`config.mk`:
```
export PLATFORM = ihp-sg13g2
export DESIGN_NAME = pr_arbiter_ctrl
export DESIGN_NICKNAME = d
export VERILOG_FILES = /design/src/rtl/pr_arbiter_ctrl.sv
export SDC_FILE = /design/constraint.sdc
export NUM_CORES = 1
export LEC_CHECK = 0
export ABC_AREA = 1
export BUFFER_PORTS_ARGS = -buffer_cell sg13g2_buf_2
export CAP_MARGIN = 10
export CORE_MARGIN = 30
export CORE_UTILIZATION = 40
export DETAILED_ROUTE_END_ITERATION = 16
export HOLD_SLACK_MARGIN = 0.05
export PLACE_DENSITY = 0.67
export SLEW_MARGIN = 20
export SYNTH_ARGS = -nofsm -noshare
export SYNTH_HDL_FRONTEND = slang
export SYNTH_SLANG_ARGS = --single-unit
```
`constraint.sdc`:
```
create_clock -name clk -period 1.3 [get_ports clk]
set_input_delay 0.26 -clock clk [delete_from_list [all_inputs] [get_ports clk]]
set_output_delay 0.26 -clock clk [all_outputs]
set_load 0.01 [all_outputs]
```
`src/rtl/pr_arbiter_ctrl.sv`:
```
`default_nettype none
// ============================================================================
//  Module   : pr_arbiter_ctrl
//  Brief    : Registered one-hot request arbiter with owner hold, hold-timeout
//             preemption and one-shot requeue mask. Define PR_ARB_RR_EN for
//             rotating priority; otherwise fixed priority, MSB highest.
//  Revision : 1.0 - initial release
// ============================================================================
module pr_arbiter_ctrl #(
    parameter int wordLen  = 8,
    parameter int MAX_HOLD = 4
) (
    input  logic                       clk,
    input  logic                       rst,
    input  logic [wordLen-1:0]         req,
    output logic [wordLen-1:0]         gnt,
    output logic                       gnt_valid,
    output logic [$clog2(wordLen)-1:0] gnt_id,
    output logic                       preempt
);

    localparam int                c_ID_W      = $clog2(wordLen);
    localparam int                c_HC_W      = (MAX_HOLD < 2) ? 1 : $clog2(MAX_HOLD + 1);
    localparam logic [c_HC_W-1:0] c_HOLD_LAST = (MAX_HOLD == 0) ? '0 : c_HC_W'(MAX_HOLD - 1);
    localparam logic [0:0]        c_IDLE      = 1'b0;
    localparam logic [0:0]        c_GRANT     = 1'b1;

    logic [0:0]         r_state,    w_state_nxt;
    logic [wordLen-1:0] r_gnt,      w_gnt_nxt;
    logic [c_ID_W-1:0]  r_gnt_id,   w_gnt_id_nxt;
    logic               r_preempt,  w_preempt_nxt;
    logic [c_HC_W-1:0]  r_hold_cnt, w_hold_nxt;
    logic [wordLen-1:0] r_mask,     w_mask_nxt;
    logic [wordLen-1:0] w_cand;
    logic [c_ID_W-1:0]  w_win_id;
    logic [wordLen-1:0] w_win_oh;
`ifdef PR_ARB_RR_EN
    logic [c_ID_W-1:0]  r_ptr,      w_ptr_nxt;
`endif

    assign w_cand   = req & ~r_mask;
    assign w_win_oh = {{(wordLen-1){1'b0}}, 1'b1} << w_win_id;

    // Later loop iterations overwrite earlier hits, so the last hit is the winner.
    always_comb begin
        w_win_id = '0;
`ifdef PR_ARB_RR_EN
        for (int k = wordLen - 1; k >= 0; k--) begin
            if (w_cand[(int'(r_ptr) + wordLen - k) % wordLen]) begin
                w_win_id = c_ID_W'((int'(r_ptr) + wordLen - k) % wordLen);
            end
        end
`else
        for (int i = 0; i < wordLen; i++) begin
            if (w_cand[i]) begin
                w_win_id = c_ID_W'(i);
            end
        end
`endif
    end

    always_comb begin
        w_state_nxt   = r_state;
        w_gnt_nxt     = r_gnt;
        w_gnt_id_nxt  = r_gnt_id;
        w_preempt_nxt = 1'b0;
        w_hold_nxt    = r_hold_cnt;
        w_mask_nxt    = r_mask;
`ifdef PR_ARB_RR_EN
        w_ptr_nxt     = r_ptr;
`endif
        case (r_state)
            c_IDLE: begin
                // The mask only ever covers a single IDLE arbitration.
                w_mask_nxt = '0;
                w_gnt_nxt  = '0;
                if (w_cand != '0) begin
                    w_state_nxt  = c_GRANT;
                    w_gnt_nxt    = w_win_oh;
                    w_gnt_id_nxt = w_win_id;
                    w_hold_nxt   = '0;
`ifdef PR_ARB_RR_EN
                    w_ptr_nxt    = (w_win_id == '0) ? c_ID_W'(wordLen - 1) : w_win_id - 1'b1;
`endif
                end
            end
            default: begin
                if (!req[r_gnt_id]) begin
                    w_state_nxt = c_IDLE;
                    w_gnt_nxt   = '0;
                    w_mask_nxt  = '0;
                end else if (MAX_HOLD != 0 && r_hold_cnt == c_HOLD_LAST) begin
                    w_state_nxt   = c_IDLE;
                    w_gnt_nxt     = '0;
                    w_preempt_nxt = 1'b1;
                    w_mask_nxt    = r_gnt;
                end else if (MAX_HOLD != 0) begin
                    w_hold_nxt = r_hold_cnt + 1'b1;
                end
            end
        endcase
    end

    always_ff @(posedge clk) begin
        if (rst) begin
            r_state    <= c_IDLE;
            r_gnt      <= '0;
            r_gnt_id   <= '0;
            r_preempt  <= 1'b0;
            r_hold_cnt <= '0;
            r_mask     <= '0;
`ifdef PR_ARB_RR_EN
            r_ptr      <= c_ID_W'(wordLen - 1);
`endif
        end else begin
            r_state    <= w_state_nxt;
            r_gnt      <= w_gnt_nxt;
            r_gnt_id   <= w_gnt_id_nxt;
            r_preempt  <= w_preempt_nxt;
            r_hold_cnt <= w_hold_nxt;
            r_mask     <= w_mask_nxt;
`ifdef PR_ARB_RR_EN
            r_ptr      <= w_ptr_nxt;
`endif
        end
    end

    assign gnt       = r_gnt;
    assign gnt_valid = |r_gnt;
    assign gnt_id    = r_gnt_id;
    assign preempt   = r_preempt;

endmodule
`default_nettype wire

```
==> flow_metrics.tcl, run 1 <==
set metrics [dict create \
    status "completed" \
    rsz0062_at_grt "no" \
    worstMarginPinSlew_ns 0.2461 \
    post_cts_resized 0 \
    ys_seq_area_share_pct 49.77 \
    start_kind "flip-flop" \
    cp_slowest_cell "dfrbpq_1" \
    dr.pass1.iters 4 \
    core_area_mm2 0.005770 \
    power_switching_uw 269.3 \
    irDropWorstVdd_mv 13.03 \
    synth-xor-area-share_pct 0 \
    wirelength_um 4537 \
    netlist_instances 168 \
    drv_fanout 0 \
    ys_ff_latch 24 \
    arrival_ns 1.18 \
    slew_headroom_pct 90.18 \
    required_ns 1.36 \
    drc 0 \
    ctsHoldBuffers 0 \
    grt_antenna_before_repair 0 \
    row_count 20 \
    seq_area_mm2 0.001176 \
    fin_skew_ns 0.004690 \
    start_util_pct 40.94 \
    multi_input_area_mm2 0.001022 \
    io-pin-count 23 \
    cp.depth 11 \
    yosys_warnings 1 \
    syn_area_mm2 0.002362 \
    power_leakage_uw 0.1907 \
    path_buf_inv 2 \
    avgSynthCellArea_um2 14.06 \
    dieArea_mm2 0.01873 \
    wl_metal4_um 10 \
    power_density_mw_per_mm2 532.1 \
    portBuffers 22 \
    cts_tree "built" \
    fillers 365 \
    metal3WireLength_um 2162 \
    clk_pin_slew_ns 0.05 \
    fp.dieH_um 136.9 \
    criticalPathCategory "flip-flop to flip-flop" \
    max_freq_mhz 891.5 \
    layout.nets 233 \
    clkSinkCount 24 \
    setup_tns_ns 0 \
    cp_slowest_stage_delay_ns 0.30 \
    maxCapViolCount 0 \
    num_vias 1156 \
    seqPwrFrac_pct 69.6 \
    clk_latency_ns 0.19 \
    finalSetupViolCount 0 \
    overflow 0 \
    path_max_fanout 8 \
    synthSimpleGateAreaFrac_pct 30.95 \
    synthTopCellsByArea "dfrbpq_1, nand2_1, a21oi_1" \
    muxShareOfSynthArea_pct 0 \
    wire_per_inst_um 20.53 \
    clockBufferDepth 2 \
    synth_top_cell_by_area "dfrbpq_1" \
    synth_top_area_share_pct 49.77 \
    vias_per_cell 5.231 \
    place.gp.congestion 0.5090 \
    power.internal_uw 1235 \
    switching_share_pct 17.91 \
    endpoint_kind "flip-flop" \
    cts_setup_buffers 0 \
    grt_pass1_vias 1233 \
    drt_iter0_markers 38 \
    timing.final.crit_share_pct 86.29 \
    drive_above_1_share_pct 19.46 \
    reg2reg_depth 11 \
    ant_nets 0 \
    mostFrequentLayoutCells "nand2_1, a21oi_1, dfrbpq_1, tiehi, buf_2" \
    die_x_um 136.9 \
    synthDistinctLibCells 18 \
    grt_max_degree 9 \
    hold_depth 2 \
    min_period_ns 1.122 \
    grt_use_total_pct 3.330 \
    placed_cells 216 \
    min_path_type "input port to flip-flop" \
    diodes 0 \
    synth_comb_area_leader "simple AND/OR/NAND/NOR gates" \
    synth_compound_area_share_pct 12.29 \
    slew_violations 0 \
    postLayoutCoreUtil_pct 48.99 \
    cp_common_cell "nand2_1" \
    dp_hpwl_um 3795 \
    report.final.hold_viol_count 0 \
    grt_pass1_wl_um 7142 \
    worstPathCellList "nor2_2 -> nor2b_2 -> nand2_1 -> nand2_1 -> nor2b_1 -> nor2b_2 -> nand3_1 -> buf_2 -> inv_4 -> nand2_1 -> a21oi_1" \
    layout.cells.non_filler 221 \
    htree_levels 2 \
    n_tap_cell 0 \
    total_power_uw 1504 \
    numCtsBuffers 5 \
    p_comb_share_pct 11.1 \
    cts_root_buf "buf_4" \
    area_growth_pct 19.66 \
    final_common_cell "nand2_1" \
    wl_metal2_um 2364 \
    critPathTopFamily "simple AND/OR/NAND/NOR gates" \
    clockPowerShare_pct 19.3 \
]
routing by layer:
| metal | GRT usage (%) | part of all wire (%) | vias up |
|---|---|---|---|
| Metal1 | - | - | 647 |
| Metal2 | 7.667 | 52 | 507 |
| Metal3 | 5.840 | 48 | 2 |
| Metal4 | 0 | 0.22 | 0 |
| Metal5 | 0 | 0 | - |
final cells by class:
cell class | instances | share of cell area [%]
clock buffer | 5 | 2.567
multi-input combinational | 119 | 36.14
timing repair buffer | 27 | 8.472
tie | 24 | 6.162
inverter | 22 | 5.071
sequential | 24 | 41.59
sequential cells by signal, indices dropped and copies added, names as in the netlist:
signal and flops:
gnt 8, preempt 1, r_hold_cnt 3, gnt_id 3, r_state 1, r_mask 8
power by group through the flow:
stage / combinational [µW] / sequential [µW] / clock (µW)
floorplan: 111 / 1060 / 0
global placement: 166 / 1060 / 0
detailed placement: 167 / 1060 / 0
CTS: 168 / 1050 / 307
global route: 189 / 1050 / 326
finish: 167 / 1050 / 290
path summary, 6_finish.rpt:
kind | startpoint | end | slack [ns]
setup / recovery | gnt_id[2] | gnt[2] | 0.18
setup reg to reg | gnt_id[2] | gnt[2] | 0.18
hold reg to reg | r_mask[5] | r_mask[5] | 0.30
hold / removal | rst | gnt_id[2] | 0.21
kinds of logic after synthesis:
group,count (synthesis)
compound gates,32
buf+inv,24
flops,24
other cells,1
simple gates,87
metrics by stage:
stage	hold WS [ns]	setup slack (ns)	instance area (µm²)
finish	0.2148	0.1782	2827
global route	0.2048	0.03896	2827
CTS	0.2079	0.1750	2827
detailed placement	0.2904	0.05980	2754
global placement	0.2904	0.1273	2754
floorplan	0.2765	0.2032	2529
cells in the mapped netlist:
cell / n
inv_2: 1
inv_4: 4
nand4_1: 4
nand2_1: 45
nand2_2: 5
dfrbpq_1: 24
inv_1: 17
nor2b_1: 4
a21oi_1: 24
nand3_1: 12
o21ai_1: 8
nor2_2: 2
tiehi: 1
nor4_1: 2
nor2_1: 4
nand2b_1: 7
nor2b_2: 2
buf_1: 2
(Power assumes the default switching activity.)
==> run 2: changes to the inputs <==
- CORE_UTILIZATION: 40 -> 50
- HOLD_SLACK_MARGIN: 0.05 -> 0.15
- PLACE_DENSITY: 0.67 -> 0.79
- RECOVER_POWER: unset -> 25
==> run 2 against run 1 <==
Effect of this change: global-route usage grew 0.87 points; first-iteration DRC count grew to 2.6 times the previous value; clock power shrank 22%; die area shrank 12%; design area shrank 1.6%; via count grew 7.7%; sequential share of layout area grew 0.74 points; maximum frequency shrank 4.5%; clock skew grew 0.0045 ns; critical endpoint is now r_hold_cnt[1].
==> flow_metrics.tcl, run 2 (synthesized netlist as in run 1, its figures left out) <==
set metrics [dict create \
    grt_max_degree 9 \
    cp_slowest_cell "dfrbpq_2" \
    finalSetupViolCount 0 \
    slew_headroom_pct 89.13 \
    cp_common_cell "nand3_1" \
    criticalPathCategory "flip-flop to flip-flop" \
    max_freq_mhz 851.6 \
    maxCapViolCount 0 \
    clkSinkCount 24 \
    required_ns 1.38 \
    io-pin-count 23 \
    dpl-instance-area_mm2 0.002751 \
    slew_violations 0 \
    clk_pin_slew_ns 0.07 \
    path_max_fanout 8 \
    cp_slowest_stage_delay_ns 0.26 \
    grt_use_total_pct 4.202 \
    die_x_um 128.7 \
    critPathTopFamily "simple AND/OR/NAND/NOR gates" \
    cts_tree "built" \
    mostFrequentLayoutCells "nand2_1, a21oi_1, tiehi, dfrbpq_1, buf_2" \
    drv_fanout 0 \
    overflow 0 \
    wire_per_inst_um 22.47 \
    stdcell_area_mm2 0.002781 \
    clk_latency_ns 0.20 \
    vias_per_cell 5.633 \
    fin_skew_ns 0.009159 \
    htree_levels 2 \
    dieArea_mm2 0.01657 \
    cts_setup_buffers 0 \
    wirelength_um 4965 \
    fp.dieH_um 128.7 \
    core_area_mm2 0.004638 \
    timing.final.crit_share_pct 90.33 \
    layout.nets 233 \
    arrival_ns 1.25 \
    numCtsBuffers 5 \
    portBuffers 22 \
    endpoint_kind "flip-flop" \
    dp_hpwl_um 4084 \
    start_util_pct 50.94 \
    ctsHoldBuffers 0 \
    clockBufferDepth 2 \
    diodes 0 \
    hold_depth 2 \
    cp.depth 8 \
    reg2reg_depth 8 \
    setup_tns_ns 0 \
    row_count 18 \
    path_buf_inv 1 \
    num_vias 1245 \
    status "completed" \
    drive_above_1_share_pct 14.93 \
    min_period_ns 1.174 \
    irDropWorstVdd_mv 4.717 \
    place.gp.congestion 0.5205 \
    grt_antenna_before_repair 0 \
    grt_pass1_vias 1244 \
    post_cts_resized 0 \
    report.final.hold_viol_count 0 \
    dr.pass1.iters 4 \
    final_common_cell "nand2_1" \
    grt_pass1_wl_um 7639 \
    start_kind "flip-flop" \
    fillers 275 \
    power_density_mw_per_mm2 517.6 \
    power_leakage_uw 0.1214 \
    ant_nets 0 \
    drc 0 \
    cts_root_buf "buf_2" \
    rsz0062_at_grt "no" \
    area_growth_pct 17.74 \
    worstPathCellList "a21oi_1 -> o21ai_1 -> nand3_1 -> nand3_1 -> buf_1 -> nand2_2 -> nand2_1 -> nor2b_1" \
    min_path_type "input port to flip-flop" \
    worstMarginPinSlew_ns 0.2727 \
    drt_iter0_markers 100 \
    n_tap_cell 0 \
]
[run 2: cell type report]
cell class / count / area [µm²] / area share [%]
timing repair buffer: 27 / 219.5 / 7.893
clock buffer: 5 / 45.36 / 1.631
inverter: 22 / 143.3 / 5.153
sequential: 24 / 1178 / 42.34
multi-input combinational: 119 / 1022 / 36.73
tie: 24 / 174.2 / 6.262
[run 2: report_power, final]
group	total (µW)	internal, µW	switching, µW
Combinational	171	62.9	108
Sequential	1040	1020	20.4
Clock	227	77.2	150
[run 2: routing by layer]
layer / vias up / routed length, µm / track usage (%)
Metal4: 0 / 260 / 0
Metal2: 549 / 2581 / 11.09
Metal1: 642 / - / -
Metal5: - / 0 / 0
Metal3: 54 / 2123 / 6.284
[run 2: worst paths after layout]
check,slack (ns),startpoint,endpoint
worst min-delay path,0.20,rst,r_state
worst min register to register,0.31,r_mask[4],r_mask[4]
worst max-delay path,0.13,gnt_id[2],r_hold_cnt[1]
worst max register to register,0.13,gnt_id[2],r_hold_cnt[1]
[run 2: stage by stage]
step / util [%] / power [µW] / setup WS (ns) / instances / hold WS [ns]
6_report: 59.98 / 1440 / 0.1257 / 221 / 0.2016
5_1_grt: 59.98 / 1493 / 0.007929 / 221 / 0.1792
4_1_cts: 60.29 / 1448 / 0.05418 / 221 / 0.1906
3_5_place_dp: 59.31 / 1230 / 0.03624 / 216 / 0.2968
3_3_place_gp: 59.31 / 1219 / 0.1231 / 216 / 0.2893
2_1_floorplan: - / 1168 / 0.2032 / 191 / 0.2765
[run 2: worst reg2reg max path: stages, from the launching register on]
cell and delay, ns:
dfrbpq_2 0.26, a21oi_1 0.11, o21ai_1 0.06, nand3_1 0.13, nand3_1 0.07, buf_1 0.17
nand2_2 0.09, nand2_1 0.05, nor2b_1 0.11
==> run 3: changes to the inputs <==
- ABC_AREA: 1 -> unset
==> run 3 against run 2 <==
Effect of this change: via count fell by 6.4%; clock-buffer cell count did not move; sequential share of layout area rose by 0.19 points; worst hold slack improved by 0.021 ns; utilization fell by 0.27 points; first-iteration DRC count rose by 54%; clock skew fell by 0.0051 ns; sequential power barely moved; synthesized area rose by 0.38%.
==> flow_metrics.tcl, run 3 <==
set metrics [dict create \
    status "completed" \
    r2r-start "gnt_id[2]" \
    synth_top_cell_by_area "dfrbpq_1" \
    slew_headroom_pct 85.15 \
    cts_root_buf "buf_2" \
    rrSetupSlack_ns 0.07 \
    rsz0062_at_grt "no" \
    arrival_ns 1.31 \
    p_comb_share_pct 10.8 \
    synthDistinctLibCells 30 \
    setup_slack_ns 0.07375 \
    finalSetupViolCount 0 \
    mostFrequentLayoutCells "tiehi, dfrbpq_1, buf_2, buf_1, nor2_1" \
    layout.nets 201 \
    syn_area_mm2 0.002371 \
    diodes 0 \
    grt_max_degree 9 \
    numCtsBuffers 5 \
    grt_antenna_before_repair 0 \
    ctsHoldBuffers 0 \
    preCtsSetupSlack_ns -0.02834 \
    min_path_type "input port to flip-flop" \
    drive_above_1_share_pct 15.34 \
    row_count 18 \
    avgSynthCellArea_um2 17.44 \
    power_leakage_uw 0.1242 \
    yosys_warnings 1 \
    start_kind "flip-flop" \
    cp-endpoint "gnt[4]" \
    dr.pass1.iters 4 \
    synth_top_area_share_pct 49.58 \
    switching_share_pct 18.34 \
    seqPwrFrac_pct 73.0 \
    slew_violations 0 \
    report.final.hold_viol_count 0 \
    num_vias 1165 \
    clk_pin_slew_ns 0.07 \
    fp.dieH_um 128.9 \
    grt_pass1_vias 1095 \
    irDropWorstVdd_mv 4.292 \
    start_util_pct 51.13 \
    worstMarginPinSlew_ns 0.3722 \
    criticalPathCategory "flip-flop to flip-flop" \
    fin_skew_ns 0.004029 \
    cp-startpoint "gnt_id[2]" \
    wirelength_um 5012 \
    reg2reg_depth 6 \
    synth_ff_type "dfrbpq_1" \
    setup_tns_ns 0 \
    clockPowerShare_pct 16.2 \
    synthTopCellsByArea "dfrbpq_1, mux2_1, and2_1" \
    die_x_um 128.9 \
    grt_pass1_wl_um 7509 \
    vias_per_cell 6.164 \
    cts_tree "built" \
    path_max_fanout 8 \
    wire_per_inst_um 26.52 \
    max_freq_mhz 815.5 \
    io-pin-count 23 \
    synth_most_common_cell "dfrbpq_1" \
    area_growth_pct 16.76 \
    grt_use_total_pct 4.256 \
    dieArea_mm2 0.01661 \
    clk_latency_ns 0.20 \
    power_density_mw_per_mm2 509.3 \
    yosys-top-cells-count "dfrbpq_1, nor2_1, and2_1" \
    drc 0 \
    power_switching_uw 258.6 \
    htree_levels 2 \
    portBuffers 22 \
    clkSinkCount 24 \
    overflow 0 \
    ys_seq_area_share_pct 49.58 \
    drt_iter0_markers 154 \
    final_common_cell "tiehi" \
    required_ns 1.38 \
    place.gp.congestion 0.4820 \
    core_area_mm2 0.004638 \
    endpoint_kind "flip-flop" \
    maxCapViolCount 0 \
    power.internal_uw 1151 \
    reg2reg_to "gnt[4]" \
    ys_ff_latch 24 \
    timing.final.crit_share_pct 94.33 \
    min_period_ns 1.226 \
    dp_hpwl_um 4094 \
    clockBufferDepth 2 \
    drv_fanout 0 \
    netlist_instances 136 \
    n_tap_cell 0 \
    ant_nets 0 \
]
==> run 3: cell types whose count changed in the layout (fill, tap and decap cells not counted), moves of 7 or more <==
cell,previous run,this run
inv_1,17,2
nand2_1,45,10
nand3_1,12,0
and2_1,0,11
a22oi_1,0,7
nor2_1,4,13
mux2_1,0,9
a21oi_1,24,6
==> run 3: cell type report <==
type	instances	area [µm²]
fillers	267	1869
clock buffers	5	45.36
repair buffers	29	237.7
multi-input cells	104	1116
inverters	3	18.14
tie cells	24	174.2
flip-flops and latches	24	1178
==> run 3: worst min path at each step <==
stage | from | endpoint | slack, ns | depth (start not counted)
floorplan | r_hold_cnt[2] | r_hold_cnt[2] | 0.26 | 2
global placement | r_hold_cnt[2] | r_hold_cnt[2] | 0.27 | 2
detailed placement | r_hold_cnt[2] | r_hold_cnt[2] | 0.28 | 2
CTS | rst | gnt_id[2] | 0.22 | 2
global route | rst | gnt_id[1] | 0.21 | 2
finish | rst | gnt_id[2] | 0.22 | 2
==> run 3: per-layer routing <==
metal   global-route usage (%)  vias to the layer above  wire length [µm]
Metal1                       -                      584                 -
Metal3                   5.955                       50              2081
Metal4                       0                        2               175
Metal5                       0                        -                13
Metal2                   11.75                      529              2741
==> run 3: power by group through the flow <==
stage	Combinational (µW)	Clock, µW	Sequential (µW)
floorplan	103	0	1040
CTS	152	230	1030
finish	152	228	1030
detailed placement	151	0	1050
global route	166	252	1030
global placement	145	0	1050
==> run 3: stage by stage <==
stage	instances	utilization [%]	total power, µW	area [µm²]	hold WS (ns)
4_1_cts	189	59.98	1410	2781	0.2167
2_1_floorplan	159	-	1147	2538	0.2572
5_1_grt	189	59.70	1447	2769	0.2065
3_3_place_gp	184	58.96	1191	2734	0.2717
3_5_place_dp	184	58.96	1198	2734	0.2821
6_report	189	59.70	1410	2769	0.2227
==> run 3: cell families after synthesis <==
group / count (synthesis) / synth area share (%)
simple gates: 69 / 28.08
compound gates: 24 / 10.40
flops: 24 / 49.58
mux: 11 / 8.570
buf+inv: 7 / 3.061
other cells: 1 / 0.3061
==> run 3: repair_timing <==
| item | 4_1_cts | 5_1_grt |
|---|---|---|
| endpoints found under the setup margin | 5 | 8 |
| pin swaps | 0 | 1 |
| setup buffers | 0 | 0 |
| resized for setup | 1 | 1 |
==> run 3: worst max-delay path: stages, from the launching register on <==
cell	delay [ns]
dfrbpq_2	0.24
mux2_2	0.18
o21ai_1	0.08
nor4_2	0.23
buf_2	0.19
a22oi_1	0.10
nor2_1	0.08
